$ cat src/rtl/mb_reconstruct_writer_pkg.sv
// Shared state codes, sample-index landmarks and default plane bases for the
// macroblock reconstruction writer.
package mb_reconstruct_writer_pkg;

  typedef enum logic [1:0] {
    MB_RECON_IDLE  = 2'd0,
    MB_RECON_READ  = 2'd1,
    MB_RECON_WRITE = 2'd2
  } recon_state_e;

  localparam logic [18:0] CB_BASE_DEFAULT = 19'h19500;
  localparam logic [18:0] CR_BASE_DEFAULT = 19'h1FA40;

  localparam int unsigned RECON_CB_FIRST_IDX = 256;
  localparam int unsigned RECON_CR_FIRST_IDX = 320;
  localparam int unsigned RECON_LAST_WORD    = 95;

  // Last word of the Y and Cb planes; the following word starts a new plane origin.
  localparam logic [6:0] RECON_Y_LAST_WORD  = 7'(RECON_CB_FIRST_IDX / 4 - 1);
  localparam logic [6:0] RECON_CB_LAST_WORD = 7'(RECON_CR_FIRST_IDX / 4 - 1);

endpackage

$ cat src/rtl/mb_reconstruct_writer_if.sv
// Sample read ports (prediction + residual) and framestore write port.
interface mb_reconstruct_writer_if;
  logic [10:0] Prediction_Address_O;
  logic [7:0]  Prediction_Data_I;
  logic [8:0]  Residual_Address_O;
  logic [8:0]  Residual_Data_I;
  logic [18:0] Framestore_Address_O;
  logic [31:0] Framestore_Data_O;
  logic        Framestore_Write_En_O;
  logic        Framestore_Busy_I;
  logic        Framestore_Active_O;

  modport master (
    output Prediction_Address_O, Residual_Address_O,
           Framestore_Address_O, Framestore_Data_O, Framestore_Write_En_O, Framestore_Active_O,
    input  Prediction_Data_I, Residual_Data_I, Framestore_Busy_I
  );

  modport slave (
    input  Prediction_Address_O, Residual_Address_O,
           Framestore_Address_O, Framestore_Data_O, Framestore_Write_En_O, Framestore_Active_O,
    output Prediction_Data_I, Residual_Data_I, Framestore_Busy_I
  );
endinterface

$ cat src/rtl/mb_reconstruct_writer_recon_pixel_sat.sv
// Prediction + signed residual, clamped to an 8-bit pixel.
module recon_pixel_sat (
  input  logic [7:0] pred_i,
  input  logic [8:0] res_i,
  input  logic       intra_i,
  output logic [7:0] pix_o
);
  logic [7:0]        pred_eff;
  logic signed [9:0] sum;

  assign pred_eff = intra_i ? 8'd0 : pred_i;
  assign sum      = $signed({2'b00, pred_eff}) + $signed({res_i[8], res_i});

  always_comb begin
    pix_o = sum[7:0];
    if (sum < 10'sd0)        pix_o = 8'd0;
    else if (sum > 10'sd255) pix_o = 8'd255;
  end
endmodule

$ cat src/rtl/mb_reconstruct_writer.sv
// Reconstructs one 4:2:0 macroblock: reads 4 samples per word, adds and saturates,
// packs them and writes 96 words into the framestore using per-plane line accumulators.
module mb_reconstruct_writer
  import mb_reconstruct_writer_pkg::*;
#(
  parameter logic [18:0] CB_BASE_ADDR = CB_BASE_DEFAULT,
  parameter logic [18:0] CR_BASE_ADDR = CR_BASE_DEFAULT
) (
  input  logic        clock,
  input  logic        resetn,
  input  logic        Start_Recon_I,
  output logic        Done_Recon_O,
  input  logic [8:0]  Current_MB_Row_I,
  input  logic [9:0]  Current_MB_Column_I,
  input  logic [11:0] Image_Horizontal_I,
  input  logic        Macroblock_Intra_I,
  mb_reconstruct_writer_if.master bus
);
  recon_state_e state_q;
  logic [2:0]   rcnt_q;
  logic [8:0]   idx_q;
  logic [1:0]   xw_q, xw_d;
  logic [18:0]  line_q, line_d, cb_org_q, cr_org_q, ystr_q, cstr_q, fs_addr_q;
  logic [31:0]  pack_q;
  logic         we_q, done_q, active_q, intra_q;
  logic [6:0]   word;
  logic [7:0]   pix;
  logic [18:0]  row19, col19, w19, y_org_c, cb_off_c;

  assign row19    = 19'(Current_MB_Row_I);
  assign col19    = 19'(Current_MB_Column_I);
  assign w19      = 19'(Image_Horizontal_I);
  // Plane origins are the only multiplies; they run once at start.
  assign y_org_c  = (row19 * 19'd16) * (w19 >> 2) + col19 * 19'd4;
  assign cb_off_c = (row19 * 19'd8) * (w19 >> 3) + col19 * 19'd2;

  // While in WRITE, idx_q sits at 4k+3 so its upper bits are the word number.
  assign word = idx_q[8:2];

  recon_pixel_sat u_sat (
    .pred_i  (bus.Prediction_Data_I),
    .res_i   (bus.Residual_Data_I),
    .intra_i (intra_q),
    .pix_o   (pix)
  );

  always_comb begin
    line_d = line_q;
    xw_d   = xw_q + 2'd1;
    if (word == RECON_Y_LAST_WORD) begin
      line_d = cb_org_q;
      xw_d   = 2'd0;
    end else if (word == RECON_CB_LAST_WORD) begin
      line_d = cr_org_q;
      xw_d   = 2'd0;
    end else if (word < RECON_Y_LAST_WORD) begin
      if (xw_q == 2'd3) begin
        line_d = line_q + ystr_q;
        xw_d   = 2'd0;
      end
    end else if (xw_q == 2'd1) begin
      line_d = line_q + cstr_q;
      xw_d   = 2'd0;
    end
  end

  always_ff @(posedge clock) begin
    if (!resetn) begin
      state_q   <= MB_RECON_IDLE;
      rcnt_q    <= '0;
      idx_q     <= '0;
      xw_q      <= '0;
      line_q    <= '0;
      cb_org_q  <= '0;
      cr_org_q  <= '0;
      ystr_q    <= '0;
      cstr_q    <= '0;
      fs_addr_q <= '0;
      pack_q    <= '0;
      we_q      <= 1'b0;
      done_q    <= 1'b1;
      active_q  <= 1'b0;
      intra_q   <= 1'b0;
    end else begin
      case (state_q)
        MB_RECON_IDLE: if (Start_Recon_I) begin
          state_q  <= MB_RECON_READ;
          done_q   <= 1'b0;
          active_q <= 1'b1;
          rcnt_q   <= '0;
          idx_q    <= '0;
          xw_q     <= '0;
          intra_q  <= Macroblock_Intra_I;
          line_q   <= y_org_c;
          cb_org_q <= CB_BASE_ADDR + cb_off_c;
          cr_org_q <= CR_BASE_ADDR + cb_off_c;
          ystr_q   <= w19 >> 2;
          cstr_q   <= w19 >> 3;
        end
        MB_RECON_READ: begin
          // Data arrives one cycle after its address, so slot n fills at rcnt n+1.
          case (rcnt_q)
            3'd1:    pack_q[31:24] <= pix;
            3'd2:    pack_q[23:16] <= pix;
            3'd3:    pack_q[15:8]  <= pix;
            3'd4:    pack_q[7:0]   <= pix;
            default: ;
          endcase
          if (rcnt_q < 3'd3) idx_q <= idx_q + 9'd1;
          if (rcnt_q == 3'd4) begin
            state_q   <= MB_RECON_WRITE;
            rcnt_q    <= '0;
            we_q      <= 1'b1;
            fs_addr_q <= line_q + 19'(xw_q);
          end else begin
            rcnt_q <= rcnt_q + 3'd1;
          end
        end
        MB_RECON_WRITE: if (!bus.Framestore_Busy_I) begin
          we_q   <= 1'b0;
          idx_q  <= idx_q + 9'd1;
          line_q <= line_d;
          xw_q   <= xw_d;
          if (word == 7'(RECON_LAST_WORD)) begin
            state_q  <= MB_RECON_IDLE;
            done_q   <= 1'b1;
            active_q <= 1'b0;
          end else begin
            state_q <= MB_RECON_READ;
          end
        end
        default: state_q <= MB_RECON_IDLE;
      endcase
    end
  end

  assign Done_Recon_O              = done_q;
  assign bus.Prediction_Address_O  = {2'b00, idx_q};
  assign bus.Residual_Address_O    = idx_q;
  assign bus.Framestore_Address_O  = fs_addr_q;
  assign bus.Framestore_Data_O     = pack_q;
  assign bus.Framestore_Write_En_O = we_q;
  assign bus.Framestore_Active_O   = active_q;
endmodule
$ cat src/flat_wrapper.sv
// flat-port wrapper written by rule: the top's interface ports become plain ports
module mb_reconstruct_writer_flat import mb_reconstruct_writer_pkg::*;
#(
  parameter logic [18:0] CB_BASE_ADDR = CB_BASE_DEFAULT,
  parameter logic [18:0] CR_BASE_ADDR = CR_BASE_DEFAULT
)
  (clock, resetn, Start_Recon_I, Done_Recon_O, Current_MB_Row_I, Current_MB_Column_I, Image_Horizontal_I, Macroblock_Intra_I, bus_Prediction_Address_O, bus_Residual_Address_O, bus_Framestore_Address_O, bus_Framestore_Data_O, bus_Framestore_Write_En_O, bus_Framestore_Active_O, bus_Prediction_Data_I, bus_Residual_Data_I, bus_Framestore_Busy_I);
  mb_reconstruct_writer_if bus_i ();
  input  logic clock;
  input  logic resetn;
  input  logic Start_Recon_I;
  output logic Done_Recon_O;
  input  logic [8:0] Current_MB_Row_I;
  input  logic [9:0] Current_MB_Column_I;
  input  logic [11:0] Image_Horizontal_I;
  input  logic Macroblock_Intra_I;
  output wire logic [$bits(bus_i.Prediction_Address_O)-1:0] bus_Prediction_Address_O;
  output wire logic [$bits(bus_i.Residual_Address_O)-1:0] bus_Residual_Address_O;
  output wire logic [$bits(bus_i.Framestore_Address_O)-1:0] bus_Framestore_Address_O;
  output wire logic [$bits(bus_i.Framestore_Data_O)-1:0] bus_Framestore_Data_O;
  output wire logic [$bits(bus_i.Framestore_Write_En_O)-1:0] bus_Framestore_Write_En_O;
  output wire logic [$bits(bus_i.Framestore_Active_O)-1:0] bus_Framestore_Active_O;
  input wire logic [$bits(bus_i.Prediction_Data_I)-1:0] bus_Prediction_Data_I;
  input wire logic [$bits(bus_i.Residual_Data_I)-1:0] bus_Residual_Data_I;
  input wire logic [$bits(bus_i.Framestore_Busy_I)-1:0] bus_Framestore_Busy_I;
  assign bus_Prediction_Address_O = bus_i.Prediction_Address_O;
  assign bus_Residual_Address_O = bus_i.Residual_Address_O;
  assign bus_Framestore_Address_O = bus_i.Framestore_Address_O;
  assign bus_Framestore_Data_O = bus_i.Framestore_Data_O;
  assign bus_Framestore_Write_En_O = bus_i.Framestore_Write_En_O;
  assign bus_Framestore_Active_O = bus_i.Framestore_Active_O;
  assign bus_i.Prediction_Data_I = bus_Prediction_Data_I;
  assign bus_i.Residual_Data_I = bus_Residual_Data_I;
  assign bus_i.Framestore_Busy_I = bus_Framestore_Busy_I;
  mb_reconstruct_writer #(.CB_BASE_ADDR(CB_BASE_ADDR), .CR_BASE_ADDR(CR_BASE_ADDR)) u_core (.clock(clock), .resetn(resetn), .Start_Recon_I(Start_Recon_I), .Done_Recon_O(Done_Recon_O), .Current_MB_Row_I(Current_MB_Row_I), .Current_MB_Column_I(Current_MB_Column_I), .Image_Horizontal_I(Image_Horizontal_I), .Macroblock_Intra_I(Macroblock_Intra_I), .bus(bus_i));
endmodule
$ cat config.mk
export PLATFORM = asap7
export DESIGN_NAME = mb_reconstruct_writer_flat
export DESIGN_NICKNAME = d
export VERILOG_FILES = /design/src/rtl/mb_reconstruct_writer_pkg.sv /design/src/rtl/mb_reconstruct_writer_if.sv /design/src/rtl/mb_reconstruct_writer_recon_pixel_sat.sv /design/src/rtl/mb_reconstruct_writer.sv /design/src/flat_wrapper.sv
export SDC_FILE = /design/constraint.sdc
export NUM_CORES = 1
export LEC_CHECK = 0
export ABC_CLOCK_PERIOD_IN_PS = 2770
export BUFFER_PORTS_ARGS = -buffer_cell BUFx2_ASAP7_75t_R
export CAP_MARGIN = 20
export CELL_PAD_IN_SITES_DETAIL_PLACEMENT = 0
export CELL_PAD_IN_SITES_GLOBAL_PLACEMENT = 1
export CORE_MARGIN = 0.5
export CORE_UTILIZATION = 52
export CORNER = TC
export DETAILED_ROUTE_END_ITERATION = 8
export PLACE_DENSITY_LB_ADDON = 0.3
export REMOVE_ABC_BUFFERS = 1
export SLEW_MARGIN = 15
export SYNTH_ARGS = -nofsm -noshare
export SYNTH_HDL_FRONTEND = slang
export SYNTH_SLANG_ARGS = --single-unit
$ cat constraint.sdc
# times in ps, capacitances in fF
create_clock -name clock -period 2770 [get_ports clock]
set_input_delay 554 -clock clock [delete_from_list [all_inputs] [get_ports clock]]
set_output_delay 554 -clock clock [all_outputs]
set_load 2 [all_outputs]
Word-level counts from Yosys, hierarchy flattened
Index checks and enable logic that the tools add are counted.

Register bits after elaboration: 147. Output and inout bits: 74. Input bits: 53. Word-level logic and storage cells: 112.

Equal/unequal tests: 18. Add/subtract/negate cells: 11. Magnitude comparators: 4. $mul: 2. Reductions and logical operators: 17. Multiplexer cells: 42.

Operators by type and width (count): $mux 19 (7); $add 17x19->19 const A (2); $pmux 19 s2 (1); $mux 9 (3); $pmux 9 s3 (1); $mux 8 (3); $mux 2 (10); $add 19x10->19 (1); $add 19x11->19 (1); $add 19x12->19 (1); $add 19x2->19 (1); $add 19x9->19 (1); $mul 9x9->16 (1); $mul 9x10->15 (1); $eq 7x7->1 const B (2); $reduce_and 2->1 (6); $add 9x9->10 (1); $gt 10x9->1 const B (1); $lt 10x1->1 const B (1); $add 9x1->9 const B (1); $mux 1 (9); $reduce_and 3->1 (3); $reduce_and 4->1 (2); $eq 7x6->1 const B (1); 22 further kinds (33).

Depth between registers and ports, before layout
Gate-level depths: netlist (run 1).

Depth after elaboration: 7. Mapped depth: 26. Mapped depth without buffers: 24.

By module
From an unflattened synthesis (run 1), not the netlist that was laid out.

Cells, all modules: 1576. Area, all modules: 190.240 µm².

By module, submodules not included: mb_reconstruct_writer (seq. area each 38.200 µm², cells each 1467, area an instance 179.013 µm², instances 1); recon_pixel_sat (seq. area each 0.000 µm², cells each 109, area an instance 11.227 µm², instances 1).

Least setup slack after synthesis (run 1)
Ideal clock, no wire load.

Path kind: input -> register. Start point: in Current_MB_Row_I[5]. End point: reg u_core.cr_org_q[17]. Cell stages on the path: 24. Required time: 2748.8 ps. Library setup time: 21.2 ps. Data arrival time: 1349.4 ps. Buffers on the path: 1. Setup slack: 1399.3 ps. Cell sequence: BUFx2 NAND2x1 FAx1 FAx1 XNOR2x2 FAx1 INVx1 FAx1 MAJx2 MAJx2 INVx1 FAx1 FAx1 INVx1 MAJx2 INVx1 MAJx2 XNOR2x2 XNOR2x2 NOR2x1 XNOR2x1 AND3x1 XNOR2x2 OAI22x1.

Word-level cells in the longest chain between the ends: 3.

RTL lines: start, declared (line flat_wrapper.sv:13) `input logic [8:0] Current_MB_Row_I;`; $mul 9x9->16 (line mb_reconstruct_writer.sv:35) `assign cb_off_c = (row19 * 19'd8) * (w19 >> 3) + col19 * 19'd2;`; $add 19x11->19 (line mb_reconstruct_writer.sv:35); $add 17x19->19 (line mb_reconstruct_writer.sv:96) `cr_org_q <= CR_BASE_ADDR + cb_off_c;`; end signal, assigned (line mb_reconstruct_writer.sv:96); end, declared (line mb_reconstruct_writer.sv:23) `logic [18:0] line_q, line_d, cb_org_q, cr_org_q, ystr_q, cstr_q, fs_addr_q;`.

No other way between the ends. A chain may end at the register's enable or synchronous reset.

Worst setup path after layout (run 1)
Start point: in Current_MB_Row_I[4]. End point: reg u_core.cr_org_q[17].

The elaborated chain is that of the path after synthesis.

==> results of run 1 <==
layout make-up:
| type | instances | area share |
|---|---|---|
| Multi-Input combinational cell | 1098 | 0.665 |
| Sequential cell | 131 | 0.193 |
| Timing Repair Buffer | 125 | 0.0463 |
| Inverter | 207 | 0.0458 |
| Clock buffer | 27 | 0.0271 |
| Tap cell | 138 | 0.0204 |
| Clock inverter | 4 | 0.00162 |
| Tie cell | 2 | 0.000442 |
worst max-delay path, delay by kind of cell:
kind,cells,cell delay (ps)
buffers and inverters,3,97
AOI/OAI and AO/OA,2,44
and+or+nand+nor,6,225
xor gates and xnor gates,3,112
adders and majority gates,4,441
kinds of logic (layout without fill, tap and decap cells):
logic type | count (synthesis) | in the layout | synth area share
and+or+nand+nor | 465 | 465 | 0.224
buffers and inverters | 307 | 363 | 0.0896
AOI/OAI and AO/OA | 306 | 306 | 0.188
xor gates and xnor gates | 180 | 180 | 0.155
adders and majority gates | 147 | 147 | 0.138
DFF | 131 | 131 | 0.205
other | 1 | 2 | 0.000235
placed cells by master (no fill, tap or decap), types with 5 or more instances in the layout:
cell / instances
INVx1: 207
NAND2x1: 150
XNOR2x2: 140
OA211x2: 134
AND2x2: 133
DFFHQNx1: 131
BUFx2: 124
FAx1: 89
AO21x1: 64
MAJx2: 58
AND3x1: 52
OR3x1: 34
OA21x2: 34
XOR2x2: 33
NOR2x1: 30
OR2x2: 26
OAI21x1: 22
OR4x1: 19
BUFx10: 19
AOI21x1: 13
AND4x1: 11
AO32x1: 7
XNOR2x1: 7
OAI22x1: 7
AOI211x1: 6
AO22x1: 5
NOR3x1: 5
power breakdown:
group | total [mW] | internal (mW) | switching (mW)
Clock | 0.0629 | 0.0402 | 0.0228
Combinational | 0.315 | 0.168 | 0.146
Sequential | 0.0765 | 0.0686 | 0.00782
Total | 0.454 | 0.277 | 0.177
per-stage QoR:
stage               hold slack [ps]  area [um2]  utilization  setup slack (ps)  power (mW)
global route                   53.0         198        0.563              1319       0.473
finish                         51.8         198        0.563              1349       0.454
detailed placement             51.5         192        0.547              1267       0.394
floorplan                      49.5         179            -              1406       0.366
global placement               51.1         192        0.547              1273       0.392
CTS                            51.5         198        0.563              1351       0.456
registers in the layout, summed over array words and instances (netlist names):
| name | flops |
|---|---|
| u_core.xw_q | 2 |
| u_core.bus.Framestore_Address_O | 19 |
| u_core.bus.Framestore_Data_O | 32 |
| u_core.cr_org_q | 13 |
| u_core.bus.Framestore_Active_O | 1 |
| u_core.cstr_q | 9 |
| u_core.line_q | 19 |
| u_core.rcnt_q | 3 |
| u_core.intra_q | 1 |
| u_core.state_q | 2 |
| u_core.ystr_q | 1 |
| u_core.Done_Recon_O | 1 |
| u_core.bus.Residual_Address_O | 9 |
| u_core.cb_org_q | 18 |
| u_core.bus.Framestore_Write_En_O | 1 |
routing by layer:
layer | vias up | routed length [um] | track usage
M1 | 4926 | - | -
M5 | 0 | 50 | 0.0180
M7 | - | 0 | 0
M6 | 0 | 0 | 0
M2 | 7113 | 1420 | 0.272
M4 | 60 | 299 | 0.0155
M3 | 667 | 1690 | 0.215
worst max path at each step:
stage	from	to	slack, ps
final	Current_MB_Row_I[4]	u_core.cr_org_q[17]	1349
after global routing	Image_Horizontal_I[10]	u_core.cr_org_q[17]	1319
after CTS	Image_Horizontal_I[10]	u_core.cr_org_q[17]	1351
after detailed placement	Image_Horizontal_I[10]	u_core.cr_org_q[18]	1267
after global placement	Image_Horizontal_I[10]	u_core.cb_org_q[18]	1273
after floorplan	Image_Horizontal_I[10]	u_core.cr_org_q[17]	1406
==> run summary, run 1 <==
FFs w/ async S/R, synth: 0
end of the worst register-to-register path: u_core.line_q[18]
Synth Register Bits: 131
Die Height: 19.9 um
H-tree Lvls: 4
CP Cell Sequence: BUFx2 > NAND2x1 > FAx1 > FAx1 > INVx1 > FAx1 > INVx1 > AND2x2 > AND2x2 > OA211x2 > OR4x1 > OR4x1 > MAJx2 > XOR2x2 > XNOR2x1 > AND3x1 > XNOR2x2 > OAI22x1
Hold WC Path Type: flop to flop
cts hold-fix bufs: 0
Slew headroom: 0.291
ranking of synthesized cells by area: DFFHQNx1 20%, XNOR2x2 12%, FAx1 9.7%, OA211x2 8.4%, NAND2x1 7.0%
share of Yosys cell area claimed by the top area cell type: 0.205
number of fill cells: 1869
Max Freq: 704 MHz
wire per inst: 1.99 um
WHS Path Cells: 1
Vias/cell: 7.37
Crit path top cell by count: FAx1
Top FF cell, synth: DFFHQNx1
global-route wire length before repair: 5550 um
Max IR drop VDD: 1.52 mV
Register-to-Register Path Depth: 24
first drt pass iteration count: 4
Ant. Diodes: 0
DRC: 0
crit path DAT: 1483 ps
Syn. warnings: 1
RSZ-0062 raised after global routing: no
Slowest Stage Delay on Critical Path: 160 ps
# rows: 69
Worst Setup End Kind: flop
# IOs: 127
Setup Buffers After CTS: 0
Inst Count DP: 1701
CTS sink cnt: 131
hpwl dp: 2680 um
leakage: 170 nW
count leader, synth: INVx1
number of non-filler instances in the completed layout: 1732
post-synth top area cell: DFFHQNx1
Routed Antenna Nets: 0
area of the multi-input gates: 132 um2
Gate Count Post-Synth: 1537
gpl congestion: 0.560
register area: 38.2 um2
Bufs on Longest Clock Path: 2
gr usage total: 0.107
reg-to-reg slack, setup: 1929 ps
largest net degree at the start of global routing: 71
clock latency on the worst-skew pair: 85 ps
Pwr Density: 2300 mW/mm2
clock skew: 5.58 ps
DRT iter0 DRCs: 301
cts bufs inserted: 17
crit path time final: 1421 ps
final hold vios: 0
Synth Cell Area: 186 um2
Slew @ Worst Pin: 227 ps
# setup viols final: 0
clock root buffer: BUFx4
Worst EP required: 2833 ps
chip width: 19.9 um
max-cap viol count: 0
CORE AREA: 351 um2
Die ar.: 397 um2
Syn-to-layout area delta: 6.03%
CP max-delay cell: FAx1
Clock Pin Slew Worst Setup and Hold Paths: 15 ps
status: completed
Total Wirelength: 3450 um
Pins Over Slew Limit: 0
Hold Crit Start: u_core.cr_org_q[10]
ratio of cells with drive above 1 in the final layout: 0.455
initial cell density of the core: 0.531
Synth cell types: 40
detailed-route via count: 12800
CTS tree: built
synth cell count leaders: 207 x INVx1, 150 x NAND2x1, 140 x XNOR2x2
Startpoint Class: input port
CP Max Fanout: 15
Setup TNS: 0 ps
hold worst-path end: u_core.cr_org_q[10]
sequential share of the synthesized area: 0.205
number of global-route vias before repair: 11700
period utilization: 0.513
post-CTS resize count: 0
FF-to-FF Start: u_core.bus.Residual_Address_O[3]
syn_area_per_cell: 0.121 um2
# nets final: 1724
port bufs: 122
GRT Residual Overflow: 0
critical path type: input port to flop
(Power assumes the default switching activity.)
==> run 2: changes to the inputs <==
ABC_CLOCK_PERIOD_IN_PS = 1280   (was 2770)
CORE_UTILIZATION = 44   (was 52)
clock period = 1280 ps   (was 2770 ps; I/O delays follow)
==> run 2 against run 1 <==
Worst setup slack got worse by 1100 ps. Clock power increased by 120%. Global-route usage decreased by 1.4 points. Hold slack about the same. Non-clock buffer count increased by 3. Register-to-register slack got worse by 1500 ps. Sequential power increased by 120%. Critical endpoint unchanged.
==> run summary, run 2 (synthesis gave the netlist of run 1 again) <==
port bufs: 122 (unchanged)
detailed-route via count: 12600 (-1.0%)
max reg flops: 32 (unchanged)
Final WS setup: 230 ps (-1119 ps)
Post-DP Area: 193 um2 (+0.35%)
Total Wirelength: 3540 um (+2.6%)
leakage: 170 nW (+0.46%)
first drt pass iteration count: 4 (unchanged)
largest net degree at the start of global routing: 98 (+38%)
# nets final: 1727 (+0.17%)
FF-to-FF Start: u_core.bus.Residual_Address_O[3]
grt peak-use layer: M2
critical path type: input port to flop
Startpoint Class: input port
Max Freq: 953 MHz
gr usage total: 0.0937 (-0.0136)
CP max-delay cell: FAx1
Internal: 600 uW (+120%)
final instance area: 199 um2 (+0.41%)
crit path time final: 1050 ps
most common cell after layout, fill and taps aside: INVx1
cts bufs inserted: 17 (unchanged)
CTS tree: built
clock latency on the worst-skew pair: 87 ps (+2 ps)
ratio of cells with drive above 1 in the final layout: 0.456 (+0.00102)
cts hold-fix bufs: 0 (unchanged)
Hold WC Path Type: flop to flop
pre-CTS setup slack: 145 ps (-1122 ps)
status: completed
Ant. Diodes: 0 (unchanged)
Slew headroom: 0.304 (+0.0128)
Global Route M3 Usage: 0.186 (-0.0292)
Routed Antenna Nets: 0 (unchanged)
hold worst-path end: u_core.cr_org_q[10]
final hold vios: 0 (unchanged)
max-cap viol count: 0 (unchanged)
Pwr Density: 4970 mW/mm2 (+120%)
GRT Residual Overflow: 0 (unchanged)
number of non-filler instances in the completed layout: 1749 (+0.98%)
Pins Over Slew Limit: 0 (unchanged)
most frequent cells in the layout: 207 x INVx1, 150 x NAND2x1, 140 x XNOR2x2
DRC: 0 (unchanged)
end of the worst register-to-register path: u_core.line_q[18]
Worst Setup End Kind: flop
GR Layer Usage M2: 0.239 (-0.0326)
reg-to-reg slack, setup: 442 ps (-1486 ps)
Hold Crit Start: u_core.cr_org_q[10]
Bufs on Longest Clock Path: 2 (unchanged)
clock root buffer: BUFx4
# setup viols final: 0 (unchanged)
Worst EP required: 1341 ps (-1491 ps)
Syn-to-layout area delta: 6.47%
Inst Count DP: 1718 (+1.0%)
RSZ-0062 raised after global routing: no
Flop pwr share: 0.168 (about the same)
Setup TNS: 0 ps (unchanged)
initial cell density of the core: 0.443 (-0.0882)
Vias/cell: 7.22 (-2.0%)
Die Height: 21.6 um (+8.3%)
sw frac: 0.391 (+0.00122)
chip width: 21.6 um (+8.3%)
Register-to-Register Path Depth: 24 (unchanged)
period utilization: 0.820
Slowest Stage Delay on Critical Path: 95 ps (-66 ps)
Clock Pin Slew Worst Setup and Hold Paths: 14 ps (about the same)
crit path DAT: 1111 ps (-372 ps)
CORE AREA: 421 um2 (+20%)
Max IR drop VDD: 3.66 mV (+140%)
number of global-route vias before repair: 11600 (-0.87%)
# IOs: 127 (unchanged)
combinational share of power: 0.690 (-0.003)
Crit path top cell by count: FAx1
hpwl dp: 2770 um (+3.4%)
CP Max Fanout: 11 (-4)
wire per inst: 2.03 um (+1.6%)
CP Cell Sequence: BUFx2 > NAND2x1 > FAx1 > FAx1 > XNOR2x2 > FAx1 > INVx1 > FAx1 > MAJx2 > MAJx2 > INVx1 > FAx1 > FAx1 > INVx1 > MAJx2 > INVx1 > MAJx2 > XNOR2x2 > XNOR2x2 > NOR2x1 > XNOR2x1 > AND3x1 > XNOR2x2 > OAI22x1
Setup Buffers After CTS: 0 (unchanged)
GR Util M4: 0.0146 (-0.000891)
WHS Path Cells: 1 (unchanged)
clock skew: 7.63 ps (+2.05 ps)
H-tree Lvls: 4 (unchanged)
DRT iter0 DRCs: 275 (-8.6%)
clock share of power: 0.142 (+0.003)
gpl congestion: 0.571 (+2.1%)
post-CTS resize count: 0 (unchanged)
# rows: 76 (+10%)
Die ar.: 466 um2 (+17%)
Slew @ Worst Pin: 223 ps (-4.08 ps)
CTS sink cnt: 131 (unchanged)
global-route wire length before repair: 5680 um (+2.4%)
Sw Pwr: 385 uW (+120%)
[run 2: cell types whose count changed in the layout (fill, tap and decap cells not counted), sizes merged]
cell  delta
INV      +3
[run 2: metrics by stage]
step / util / hold slack, ps / total power [mW]
after CTS: 0.471 / 51.8 / 0.992
after global routing: 0.471 / 53.9 / 1.03
after floorplan: - / 49.5 / 0.792
final: 0.471 / 51.7 / 0.986
after global placement: 0.458 / 51.5 / 0.851
after detailed placement: 0.458 / 51.8 / 0.854
[run 2: layout make-up]
cell class                 instances  area [um2]
inverter                         207        9.05
multi-input combinational       1098         132
sequential                       131        38.2
clock inverter                     7       0.642
tie                                2      0.0875
clock buffer                      24        5.18
timing repair buffer             128        9.42
fill                            2259         223
tap                              152        4.43
[run 2: routing by layer]
metal,wire (um),part of all wire,vias up
M1,-,-,4926
M2,1540,0.43,7107
M3,1710,0.48,554
M4,250,0.071,49
M5,47,0.013,0
M6,0,0,0
M7,0,0,-
[run 2: how the worst max path moves through the flow]
stage	from	end
2_1_floorplan	Image_Horizontal_I[10]	u_core.cr_org_q[17]
3_3_place_gp	Image_Horizontal_I[3]	u_core.cb_org_q[18]
3_5_place_dp	Image_Horizontal_I[3]	u_core.cr_org_q[17]
4_1_cts	Image_Horizontal_I[3]	u_core.cr_org_q[17]
5_1_grt	Image_Horizontal_I[3]	u_core.cr_org_q[17]
6_report	Image_Horizontal_I[3]	u_core.cr_org_q[17]
[run 2: worst max-delay path: cells and delay by family]
kind            cells  cell delay [ps]
simple gates        3               88
fa+ha+maj          10              459
xor+xnor            5              192
buf+inv             5               97
compound gates      1               14
[run 2: power by group through the flow]
stage / clock, mW / sequential, mW / combinational [mW]
finish: 0.140 / 0.166 / 0.680
global placement: 0 / 0.169 / 0.682
detailed placement: 0 / 0.169 / 0.685
CTS: 0.141 / 0.165 / 0.686
floorplan: 0 / 0.167 / 0.625
global route: 0.146 / 0.166 / 0.716
